**config.mk**
```make
export PLATFORM = asap7
export DESIGN_NAME = vane_adc_sequencer_flat
export DESIGN_NICKNAME = d
export VERILOG_FILES = /design/src/rtl/vane_adc_sequencer_if.sv /design/src/rtl/vane_adc_sequencer.sv /design/src/flat_wrapper.sv
export SDC_FILE = /design/constraint.sdc
export NUM_CORES = 1
export LEC_CHECK = 0
export ABC_AREA = 1
export BUFFER_PORTS_ARGS = -buffer_cell BUFx2_ASAP7_75t_R
export CAP_MARGIN = 20
export CORE_UTILIZATION = 35
export CORNER = WC
export CTS_CLUSTER_SIZE = 30
export DETAILED_ROUTE_END_ITERATION = 16
export GPL_ROUTABILITY_DRIVEN = 0
export GPL_TIMING_DRIVEN = 0
export PLACE_DENSITY = 0.54
export SYNTH_ARGS = -nofsm -noshare
export SYNTH_HDL_FRONTEND = slang
export SYNTH_SLANG_ARGS = --single-unit
```
**constraint.sdc**
```tcl
# times in ps, capacitances in fF
create_clock -name Clock -period 620 [get_ports Clock]
set_clock_uncertainty 15 [all_clocks]
set_input_delay 31 -clock Clock [delete_from_list [all_inputs] [get_ports Clock]]
set_output_delay 31 -clock Clock [all_outputs]
set_load 2 [all_outputs]
```
**src/rtl/vane_adc_sequencer_if.sv**
```systemverilog
// Sample handshake bundle between the vane ADC sequencer and its consumer.
// The sequencer drives the captured frame, the extracted direction field and
// the valid/overrun flags; the consumer answers with Sample_Ack.
interface vane_adc_sequencer_if;
  logic [15:0] Frame;
  logic [9:0]  Sample;
  logic        Sample_Valid;
  logic        Sample_Ack;
  logic        Overrun;

  modport master (
    output Frame,
    output Sample,
    output Sample_Valid,
    output Overrun,
    input  Sample_Ack
  );

  modport slave (
    input  Frame,
    input  Sample,
    input  Sample_Valid,
    input  Overrun,
    output Sample_Ack
  );
endinterface

```
**src/rtl/vane_adc_sequencer.sv**
```systemverilog
// Wind-vane SPI ADC sequencer. Runs one 16-bit read frame per conversion
// (chip select low for 33 half-periods, 16 SPICLK pulses, then a one
// half-period deselect gap) and hands the result to the core through a
// valid/ack handshake with a sticky overrun flag. Conversions start on a
// periodic timer (normal or demo period) or on an explicit Trigger; a request
// that arrives while busy is remembered in a single-entry pending flag.
module vane_adc_sequencer #(
  parameter int CLK_DIV       = 4,
  parameter int SAMPLE_PERIOD = 2000,
  parameter int DEMO_PERIOD   = 200,
  parameter int DATA_LSB      = 3
) (
  input  logic                        Clock,
  input  logic                        Reset,
  input  logic                        Enable,
  input  logic                        Demo,
  input  logic                        Trigger,
  input  logic                        MISO,
  output logic                        SPICLK,
  output logic                        nVaneCS,
  output logic                        Busy,
  vane_adc_sequencer_if.master        smp
);

  localparam int DIV_W   = (CLK_DIV > 1) ? $clog2(CLK_DIV) : 1;
  localparam int PER_MAX = (SAMPLE_PERIOD > DEMO_PERIOD) ? SAMPLE_PERIOD : DEMO_PERIOD;
  localparam int PER_W   = (PER_MAX > 1) ? $clog2(PER_MAX) : 1;

  typedef enum logic [2:0] {
    IDLE  = 3'd0,
    SETUP = 3'd1,
    SHIFT = 3'd2,
    HOLD  = 3'd3,
    GAP   = 3'd4
  } state_t;

  state_t             state_q, state_d;
  logic [DIV_W-1:0]   div_q, div_d;
  logic [5:0]         half_q, half_d;
  logic [PER_W-1:0]   pcnt_q, pcnt_d;
  logic               pend_q, pend_d;
  logic               sclk_q, sclk_d;
  logic               ncs_q, ncs_d;
  logic               busy_q, busy_d;
  logic [15:0]        sr_q, sr_d;
  logic [15:0]        frame_q, frame_d;
  logic [9:0]         sample_q, sample_d;
  logic               valid_q, valid_d;
  logic               ovr_q, ovr_d;

  logic               tick;
  logic               expired;
  logic               req;
  logic               start;
  logic               ack_take;
  logic [PER_W-1:0]   period_end;

  // Direction field sits at a fixed offset inside the raw ADC frame.
  function automatic logic [9:0] sample_field(input logic [15:0] f);
    return f[DATA_LSB +: 10];
  endfunction

  // Timer, request and handshake qualifiers shared by the next-state logic.
  always_comb begin
    period_end = Demo ? PER_W'(DEMO_PERIOD - 1) : PER_W'(SAMPLE_PERIOD - 1);
    expired    = Enable && (pcnt_q >= period_end);
    tick       = (state_q != IDLE) && (div_q == DIV_W'(CLK_DIV - 1));
    req        = Trigger || pend_q || expired;
    // A queued request may restart straight out of the gap, so the gap end
    // counts as an idle slot for starting the next frame.
    start      = req && ((state_q == IDLE) || ((state_q == GAP) && tick));
    ack_take   = smp.Sample_Ack && valid_q;
  end

  // Frame sequencing, shift capture, result handshake, timer and pending flag.
  always_comb begin
    state_d  = state_q;
    div_d    = div_q;
    half_d   = half_q;
    pcnt_d   = pcnt_q;
    pend_d   = pend_q;
    sclk_d   = sclk_q;
    ncs_d    = ncs_q;
    busy_d   = busy_q;
    sr_d     = sr_q;
    frame_d  = frame_q;
    sample_d = sample_q;
    valid_d  = valid_q;
    ovr_d    = ovr_q;

    // Half-period divider; half_q counts completed half-periods since E0.
    if (state_q != IDLE) begin
      if (tick) begin
        div_d  = '0;
        half_d = half_q + 6'd1;
      end else begin
        div_d = div_q + DIV_W'(1);
      end
    end

    if (ack_take) begin
      valid_d = 1'b0;
      ovr_d   = 1'b0;
    end

    case (state_q)
      IDLE: begin
      end
      SETUP: begin
        if (tick) begin
          sclk_d  = 1'b0;
          state_d = SHIFT;
        end
      end
      SHIFT: begin
        if (tick) begin
          if (!half_q[0]) begin
            sclk_d = 1'b0;
          end else begin
            // Rising SPICLK: capture MISO, MSB first.
            sclk_d = 1'b1;
            sr_d   = {sr_q[14:0], MISO};
            if (half_q == 6'd31) state_d = HOLD;
          end
        end
      end
      HOLD: begin
        if (tick) begin
          ncs_d    = 1'b1;
          frame_d  = sr_q;
          sample_d = sample_field(sr_q);
          valid_d  = 1'b1;
          if (valid_q && !ack_take) ovr_d = 1'b1;
          state_d  = GAP;
        end
      end
      GAP: begin
        if (tick) begin
          busy_d  = 1'b0;
          state_d = IDLE;
        end
      end
      default: state_d = IDLE;
    endcase

    if (start) begin
      state_d = SETUP;
      div_d   = '0;
      half_d  = '0;
      pcnt_d  = '0;
      pend_d  = 1'b0;
      sclk_d  = 1'b1;
      ncs_d   = 1'b0;
      busy_d  = 1'b1;
    end else begin
      if (!Enable)       pcnt_d = '0;
      else if (!expired) pcnt_d = pcnt_q + PER_W'(1);
      if ((state_q != IDLE) && (Trigger || expired)) pend_d = 1'b1;
    end
  end

  // Control and output registers; reset aborts any frame in flight.
  always_ff @(posedge Clock) begin
    if (Reset) begin
      state_q  <= IDLE;
      div_q    <= '0;
      half_q   <= '0;
      pcnt_q   <= '0;
      pend_q   <= 1'b0;
      sclk_q   <= 1'b1;
      ncs_q    <= 1'b1;
      busy_q   <= 1'b0;
      frame_q  <= '0;
      sample_q <= '0;
      valid_q  <= 1'b0;
      ovr_q    <= 1'b0;
    end else begin
      state_q  <= state_d;
      div_q    <= div_d;
      half_q   <= half_d;
      pcnt_q   <= pcnt_d;
      pend_q   <= pend_d;
      sclk_q   <= sclk_d;
      ncs_q    <= ncs_d;
      busy_q   <= busy_d;
      frame_q  <= frame_d;
      sample_q <= sample_d;
      valid_q  <= valid_d;
      ovr_q    <= ovr_d;
    end
  end

  // Shift register is fully rewritten by every frame, so it needs no reset.
  always_ff @(posedge Clock) begin
    sr_q <= sr_d;
  end

  assign SPICLK           = sclk_q;
  assign nVaneCS          = ncs_q;
  assign Busy             = busy_q;
  assign smp.Frame        = frame_q;
  assign smp.Sample       = sample_q;
  assign smp.Sample_Valid = valid_q;
  assign smp.Overrun      = ovr_q;

endmodule

```
**src/flat_wrapper.sv**
```systemverilog
// flat-port wrapper written by rule: the top's interface ports become plain ports
module vane_adc_sequencer_flat 
#(
  parameter int CLK_DIV       = 4,
  parameter int SAMPLE_PERIOD = 2000,
  parameter int DEMO_PERIOD   = 200,
  parameter int DATA_LSB      = 3
)
  (Clock, Reset, Enable, Demo, Trigger, MISO, SPICLK, nVaneCS, Busy, smp_Frame, smp_Sample, smp_Sample_Valid, smp_Overrun, smp_Sample_Ack);
  vane_adc_sequencer_if smp_i ();
  input  logic Clock;
  input  logic Reset;
  input  logic Enable;
  input  logic Demo;
  input  logic Trigger;
  input  logic MISO;
  output logic SPICLK;
  output logic nVaneCS;
  output logic Busy;
  output wire logic [$bits(smp_i.Frame)-1:0] smp_Frame;
  output wire logic [$bits(smp_i.Sample)-1:0] smp_Sample;
  output wire logic [$bits(smp_i.Sample_Valid)-1:0] smp_Sample_Valid;
  output wire logic [$bits(smp_i.Overrun)-1:0] smp_Overrun;
  input wire logic [$bits(smp_i.Sample_Ack)-1:0] smp_Sample_Ack;
  assign smp_Frame = smp_i.Frame;
  assign smp_Sample = smp_i.Sample;
  assign smp_Sample_Valid = smp_i.Sample_Valid;
  assign smp_Overrun = smp_i.Overrun;
  assign smp_i.Sample_Ack = smp_Sample_Ack;
  vane_adc_sequencer #(.CLK_DIV(CLK_DIV), .SAMPLE_PERIOD(SAMPLE_PERIOD), .DEMO_PERIOD(DEMO_PERIOD), .DATA_LSB(DATA_LSB)) u_core (.Clock(Clock), .Reset(Reset), .Enable(Enable), .Demo(Demo), .Trigger(Trigger), .MISO(MISO), .SPICLK(SPICLK), .nVaneCS(nVaneCS), .Busy(Busy), .smp(smp_i));
endmodule
```
==> results of run 1 <==
## metal layers
metal / share of wire [%] / track usage [%] / vias to the layer above
M7: 0 / 0 / -
M4: 4.5 / 1.54 / 32
M3: 45 / 9.47 / 76
M6: 0 / 0 / 0
M1: - / - / 1173
M2: 47 / 12.7 / 1472
M5: 3.9 / 2.68 / 0
## kinds of logic (layout without fill, tap and decap cells)
family                     count (synthesis)  in the layout  synth area share, %
adders and majority gates                  1              1                0.300
xor gates and xnor gates                  14             14                 5.14
buffers and inverters                     88            150                 11.2
AOI/OAI and AO/OA                         82             82                 19.1
DFF                                       60             60                 40.1
and+or+nand+nor                          103            103                 24.2
## registers in the layout (all words and copies together) (netlist names)
| register | count |
|---|---|
| u_core.Busy | 1 |
| u_core.SPICLK | 1 |
| u_core.div_q | 2 |
| u_core.half_q | 6 |
| u_core.nVaneCS | 1 |
| u_core.pcnt_q | 11 |
| u_core.pend_q | 1 |
| u_core.smp.Frame | 7 |
| u_core.smp.Overrun | 1 |
| u_core.smp.Sample | 9 |
| u_core.smp.Sample_Valid | 1 |
| u_core.sr_q | 16 |
| u_core.state_q | 3 |
## where the power goes
part	leakage, µW	switching [µW]	internal, µW
clock network	0.0760	37.8	97.0
logic	0.508	6.90	5.16
registers	0.166	0.878	91.3
## repair_timing
item                       4_1_cts  5_1_grt
resized for setup                0        0
setup endpoints to repair        0        0
hold buffers                     9        0
hold endpoints to repair         7        0
## worst paths after layout
kind / start / cells past startpoint / end
min: Enable / 4 / u_core.pcnt_q[1]
min reg2reg: u_core.smp.Frame[15] / 1 / u_core.smp.Frame[15]
max: u_core.pcnt_q[0] / 7 / u_core.half_q[1]
max reg2reg: u_core.pcnt_q[0] / 7 / u_core.half_q[1]
## cell type report
type / count / area [µm²]
fillers: 641 / 70.1
inverters: 67 / 3.00
clock buffers: 15 / 3.54
plain buffers: 21 / 1.91
clock inverters: 1 / 0.102
well taps: 82 / 2.39
flip-flops and latches: 60 / 17.5
repair buffers: 46 / 3.35
multi-input cells: 200 / 21.3
## worst max-delay path, cell delays in order (launching register included)
cell,delay (ps)
DFFHQNx1,110
NOR3x1,66
NAND3x1,43
AOI21x1,58
OAI21x1,78
NAND2x2,39
BUFx12f,44
NOR2x2,15
## stage by stage
stage / instances / power (µW) / utilization [%] / area, µm²
after floorplan: 348 / 106 / - / 43.7
after global placement: 467 / 108 / 39.6 / 48.8
after detailed placement: 467 / 108 / 39.6 / 48.8
after CTS: 492 / 241 / 43.1 / 53.1
after global routing: 492 / 245 / 43.1 / 53.1
final: 492 / 240 / 43.1 / 53.1
## cell usage in the layout, fill, tap and decap left out, types with 3 or more instances in the layout
cell / netlist / routed
BUFx2: 19 / 65
INVx1: 62 / 62
DFFHQNx1: 60 / 60
OA21x2: 38 / 38
NOR2x1: 34 / 34
NAND2x1: 25 / 25
AO21x1: 23 / 23
NOR2x2: 16 / 16
AOI21x1: 13 / 13
XOR2x2: 12 / 12
BUFx4: 0 / 9
AND3x1: 8 / 8
AND2x2: 7 / 7
OAI21x1: 7 / 7
BUFx24: 0 / 6
INVx2: 5 / 5
NAND3x1: 4 / 4
NAND2x2: 3 / 3
==> results.cfg, run 1 <==
[run_status]
outcome = finished, final reports clean

[clock_tree]
htree_levels = 3
cts_setup_buffers = 0
clkTransAtPathRegs_ps = 35
clock_latency_ps = 90
cts_made_buffers = 9
clock_sinks = 60
cts_tree = built
clockBufferDepth = 2
cts_root_buf = BUFx4

[synth]
synth_cell_types = 23
synth_area_leaders = DFFHQNx1 40%, OA21x2 8.9%, NOR2x1 6.8%, INVx1 6.2%, NOR2x2 5.3%
ys_seq_area_share_pct = 40.1
synthTopCellsByCount = 62 x INVx1, 60 x DFFHQNx1, 38 x OA21x2, 34 x NOR2x1, 25 x NAND2x1
synth-main-ff-cell = DFFHQNx1
yosysTopAreaCell = DFFHQNx1
async_reset_ff_share_pct = 0
ys_ff_latch = 60
synth_area_per_cell_um2 = 0.126
syn-cell-area_um2 = 43.7
synth_cells = 348
yosysMostFrequentCell = INVx1
synth_nets = 355
yosys_warnings = 1
yosysTopAreaCellShare_pct = 40.1

[drt]
route.m4.wl_um = 32
drt_pass1_iterations = 2
wl_m3_um = 317
wirelength_m2_um = 333
drc = 0
via_per_inst = 5.60
wl_um = 711
ant_nets = 0
wire_per_inst_um = 1.45
route.vias.total = 2753
drt_first_iter_violations = 19

[floorplanning]
io-pin-count = 38
dieArea_um2 = 173
rows = 41
fp.dieH_um = 13.2
die-width_um = 13.2
coreArea_um2 = 123
initial_core_util_pct = 35.5

[global_routing]
grt_pass1_wl_um = 1200
grt_pass1_vias = 2695
track_usage_pct = 5.35
gr-total-overflow = 0
grt_max_degree = 13

[timing]
worstMarginPinSlew_ps = 147
layout_min_cycle_time_ps = 497
rsz0062_at_grt = no
hold_slack_ps = 4.94
slew_violations = 0
slew_headroom_pct = 54.1
setup_slack_ps = 123
fmax_mhz = 2010
finalHoldViolCount = 0
setup_viol = 0
fin_setup_tns_ps = 0
finalCritPeriodShare_pct = 80.1

[power_and_ir_drop]
powerDensity_mw_per_mm2 = 4520
power.leakage_uw = 0.750
peakVddDrop_uv = 1880

[critical_path]
cp-start-kind = register
cp_max_fo = 10
cp_data_arrival_time_ps = 552
r2r_slack_ps = 123
setup.worst_path.end_class = register
worstPathRequired_ps = 675
crit_type = register to register

[cells_and_area]
area_growth_pct = 21.5
nNetsFinal = 412
drive_above_1_share_pct = 41.5
antenna_cells = 0

[place]
port_buffers = 37
post-place-ws_ps = 117
dpl.hpwl_um = 511

[min_path]
hold_class = input pin to register

[run]
drv_cap = 0
(Power assumes the default switching activity.)
==> inputs of run 2 (changes only) <==
- PLACE_DENSITY: 0.54 -> 0.56
- clock period: 620 -> 450 ps (I/O delays scaled with it)
==> results.cfg, run 2 (synthesis results as in run 1) <==
[run_status]
outcome = finished, final reports clean

[critical_path]
cp-start-kind = register
r2r_slack_ps = 16
r2r_start = u_core.pcnt_q[0]
setup.worst_path.end_class = register
crit_type = register to register
cp_cell_sequence = NOR3x2, NAND3x1, AOI21x1, OAI21x1, NAND2x2, BUFx12f, AOI21x1
critPathSlowestCell = DFFHQNx1
r2r-end = u_core.state_q[2]
critPathMaxStageDelay_ps = 118
cp_max_fo = 10
worstPathRequired_ps = 503
crit_top_cell = AOI21x1
rr_worst_depth = 7
cp_data_arrival_time_ps = 486

[drt]
via_per_inst = 5.42
drc = 0
wl_m3_um = 344
wirelength_m2_um = 295
route.vias.total = 2743
drt_first_iter_violations = 32
ant_nets = 0
wl_um = 706
wire_per_inst_um = 1.40
drt_pass1_iterations = 2
route.m4.wl_um = 41

[timing]
slew_violations = 0
rsz0062_at_grt = yes
finalCritPeriodShare_pct = 96.3
slew_headroom_pct = 57.3
fmax_mhz = 2310
finalHoldViolCount = 0
setup_viol = 0
worstMarginPinSlew_ps = 137
layout_min_cycle_time_ps = 434

[run]
drv_cap = 0

[power_and_ir_drop]
swShare_pct = 23.0
seqPwrFrac_pct = 49.2
power_frac_clock_pct = 43.8
total_power_uw = 259
power.internal_uw = 199
peakVddDrop_uv = 1940
combinationalPowerShare_pct = 7.0
powerDensity_mw_per_mm2 = 4910
power.leakage_uw = 0.740
p_switching_uw = 59.7

[place]
dpl.hpwl_um = 513
dp_cells = 467
port_buffers = 37

[clock_tree]
cts_made_buffers = 9
clkTransAtPathRegs_ps = 32
clock_sinks = 60
cts_root_buf = BUFx4
clock_latency_ps = 89
htree_levels = 3
clockBufferDepth = 2
cts_tree = built

[floorplanning]
fp.dieH_um = 13.2
io-pin-count = 38
initial_core_util_pct = 35.5
rows = 41
coreArea_um2 = 123
die-width_um = 13.2
dieArea_um2 = 173

[cells_and_area]
drive_above_1_share_pct = 43.9
nNetsFinal = 426
area_growth_pct = 20.9
fin_cells = 506
layout_common_cells = 77 x BUFx2, 62 x INVx1, 60 x DFFHQNx1
antenna_cells = 0
final_util_pct = 42.9
largest_reg_flops = 16
final_common_cell = BUFx2
top_register = u_core.sr_q
fillers = 631

[global_routing]
track_usage_pct = 5.13
grt_pass1_wl_um = 1170
grt_pass1_vias = 2721
grt_max_degree = 12
gr-total-overflow = 0

[min_path]
hold_depth = 5
holdCritStartpoint = smp_Sample_Ack
hold_end = u_core.smp.Sample_Valid
hold_class = input pin to register
-- run 2: power groups by stage --
stage / clock (µW) / combinational [µW] / sequential, µW
after floorplan: 0 / 13.3 / 132
after global placement: 0 / 16.0 / 132
after detailed placement: 0 / 16.1 / 132
after CTS: 115 / 17.4 / 127
after global routing: 120 / 19.0 / 127
final: 113 / 18.1 / 127
-- run 2: worst max-delay path: cells and delay by family (launching register included) --
family          cells  cell delay (ps)
compound gates      3              113
buf+inv             1               46
flops               1              118
simple gates        3              117
-- run 2: cell type report --
cell class,instances,area [µm²],area share (%)
multi-input combinational,200,21.5,40.7
timing repair buffer,60,4.39,8.31
clock inverter,3,0.277,0.525
tap,82,2.39,4.53
inverter,67,3.00,5.69
sequential,60,17.5,33.1
clock buffer,13,1.84,3.48
buffer,21,1.94,3.67
-- run 2: worst max path at each step --
stage | start | endpoint | slack, ps | cells after the start
final | u_core.pcnt_q[0] | u_core.state_q[2] | 16 | 7
after global routing | u_core.pcnt_q[9] | u_core.state_q[2] | -3 | 9
after CTS | u_core.pcnt_q[8] | u_core.state_q[2] | -0.2 | 9
after detailed placement | u_core.pcnt_q[0] | u_core.state_q[2] | -47 | 7
after global placement | u_core.pcnt_q[0] | u_core.state_q[2] | -47 | 7
after floorplan | u_core.pcnt_q[0] | u_core.state_q[2] | -3 | 7
-- run 2: layer usage --
| metal | share of wire [%] | GRT usage (%) |
|---|---|---|
| M7 | 0 | 0 |
| M6 | 0 | 0 |
| M5 | 3.5 | 2.10 |
| M3 | 49 | 10.4 |
| M2 | 42 | 10.7 |
| M4 | 5.8 | 1.93 |
-- run 2: per-stage QoR --
stage	hold slack (ps)	TNS, ps	instance area [µm²]	setup WS [ps]
after floorplan	-1.18	-2.56	43.8	-2.56
after global placement	38.0	-823	48.9	-47.0
after detailed placement	38.2	-849	48.9	-47.4
after CTS	4.51	-0.228	52.1	-0.228
after global routing	4.21	-3.24	52.8	-2.97
final	7.42	0	52.8	16.5
-- run 2: repair_timing --
| action | CTS | global route |
|---|---|---|
| setup endpoints to repair | 23 | 25 |
| gates resized for setup | 1 | 2 |
| pin swaps | 3 | 1 |
| hold buffers | 11 | 0 |
| setup buffers | 3 | 9 |
| endpoints found under the hold margin | 9 | 0 |
==> inputs of run 3 (changes only) <==
- CTS_BUF_LIST: unset -> BUFx16f_ASAP7_75t_R
==> results.cfg, run 3 (synthesis results as in run 1) <==
[cells_and_area]
final_util_pct = 43.6
area_growth_pct = 23.0
top_register = u_core.sr_q
largest_reg_flops = 16
layout_common_cells = 69 x BUFx2, 63 x INVx1, 60 x DFFHQNx1
antenna_cells = 0
drive_above_1_share_pct = 42.5
finish.instance_area_um2 = 53.7
nNetsFinal = 418
final_common_cell = BUFx2

[global_routing]
gr-total-overflow = 0
grt_pass1_vias = 2666
grt_pass1_wl_um = 1170
grt_max_degree = 12
track_usage_pct = 5.19

[power_and_ir_drop]
power.leakage_uw = 0.767
p_switching_uw = 71.2
combinationalPowerShare_pct = 5.3
peakVddDrop_uv = 3720
powerDensity_mw_per_mm2 = 6140
power_frac_clock_pct = 55.5
power.internal_uw = 258
seqPwrFrac_pct = 39.2
swShare_pct = 21.6

[clock_tree]
clock_sinks = 60
cts_root_buf = BUFx16f
cts_tree = built
clock_latency_ps = 66
htree_levels = 3
clkTransAtPathRegs_ps = 15
cts_made_buffers = 9
clockBufferDepth = 2

[timing]
finalCritPeriodShare_pct = 95.6
hold_slack_ps = 3.08
fmax_mhz = 2330
slew_violations = 0
finalHoldViolCount = 0
rsz0062_at_grt = no
worstMarginPinSlew_ps = 136
setup_viol = 0
layout_min_cycle_time_ps = 430
slew_headroom_pct = 57.5
setup_slack_ps = 19.9

[floorplanning]
die-width_um = 13.2
rows = 41
coreArea_um2 = 123
fp.dieH_um = 13.2
dieArea_um2 = 173
initial_core_util_pct = 35.5
io-pin-count = 38

[min_path]
hold_class = input pin to register

[drt]
drt_first_iter_violations = 41
route.vias.total = 2719
drt_pass1_iterations = 2
wire_per_inst_um = 1.42
via_per_inst = 5.46
wl_m3_um = 344
wl_um = 709
wirelength_m2_um = 297
route.m4.wl_um = 44
drc = 0
ant_nets = 0

[place]
dpl.hpwl_um = 513
dpl-instance-area_um2 = 48.9
port_buffers = 37
post-place-ws_ps = -47.4

[critical_path]
r2r_slack_ps = 20
cp_max_fo = 10
cp-start-kind = register
crit_type = register to register
worstPathRequired_ps = 475
cp_data_arrival_time_ps = 455
setup.worst_path.end_class = register

[run_status]
outcome = finished, final reports clean

[run]
drv_cap = 0
-- run 3: cell count changes in the layout (fill, tap and decap cells not counted), moves of 2 or more --
cell	before	now
BUFx4	9	0
BUFx2	77	69
INVx2	5	7
BUFx16f	0	10
BUFx10	2	0
-- run 3: power by group through the flow --
stage	clock network (µW)	registers, µW	logic (µW)
3_5_place_dp	0	132	16.1
3_3_place_gp	0	132	16.0
2_1_floorplan	0	132	13.3
6_report	183	129	17.3
5_1_grt	190	129	18.2
4_1_cts	185	129	16.6
-- run 3: path summary, 6_finish.rpt --
path | cells past startpoint | end | startpoint
setup / recovery | 9 | u_core.state_q[2] | u_core.pcnt_q[9]
hold / removal | 3 | u_core.sr_q[0] | MISO
setup reg to reg | 9 | u_core.state_q[2] | u_core.pcnt_q[9]
hold reg to reg | 1 | u_core.smp.Frame[15] | u_core.smp.Frame[15]
-- run 3: metal layers --
metal	global-route usage (%)	part of all wire [%]
M7	0	0
M6	0	0
M5	2.03	3.2
M4	2.25	6.2
M3	10.4	49
M2	10.7	42
-- run 3: stage by stage --
stage | power (µW) | setup TNS (ps) | std cells
global placement | 148 | -823 | 467
global route | 338 | 0 | 498
finish | 330 | 0 | 498
CTS | 331 | 0 | 490
detailed placement | 148 | -849 | 467
floorplan | 145 | -2.56 | 348
-- run 3: area by class of cell --
type                       instances  area [µm²]
buffer                            21        1.92
clock buffer                      10        3.21
clock inverter                     6       0.437
fill                             605        69.4
inverter                          67        3.00
multi-input combinational        200        21.5
sequential                        60        17.5
tap                               82        2.39
timing repair buffer              52        3.81
-- run 3: critical path, cell delays in order (launching register included) --
cell and delay (ps):
DFFHQNx1 94, INVx2 28, NAND2x1 28, NOR2x1 23, OAI21x1 25, AOI21x1 32
OAI21x1 60, NAND2x2 33, BUFx12f 43, AOI21x1 21
-- run 3: what timing repair did --
action | 4_1_cts | 5_1_grt
endpoints found under the setup margin | 23 | 20
gates resized for setup | 1 | 1
cloned | 0 | 0
pin swaps | 2 | 3
hold buffers | 4 | 0
hold endpoints to repair | 6 | 0
setup buffers | 3 | 8
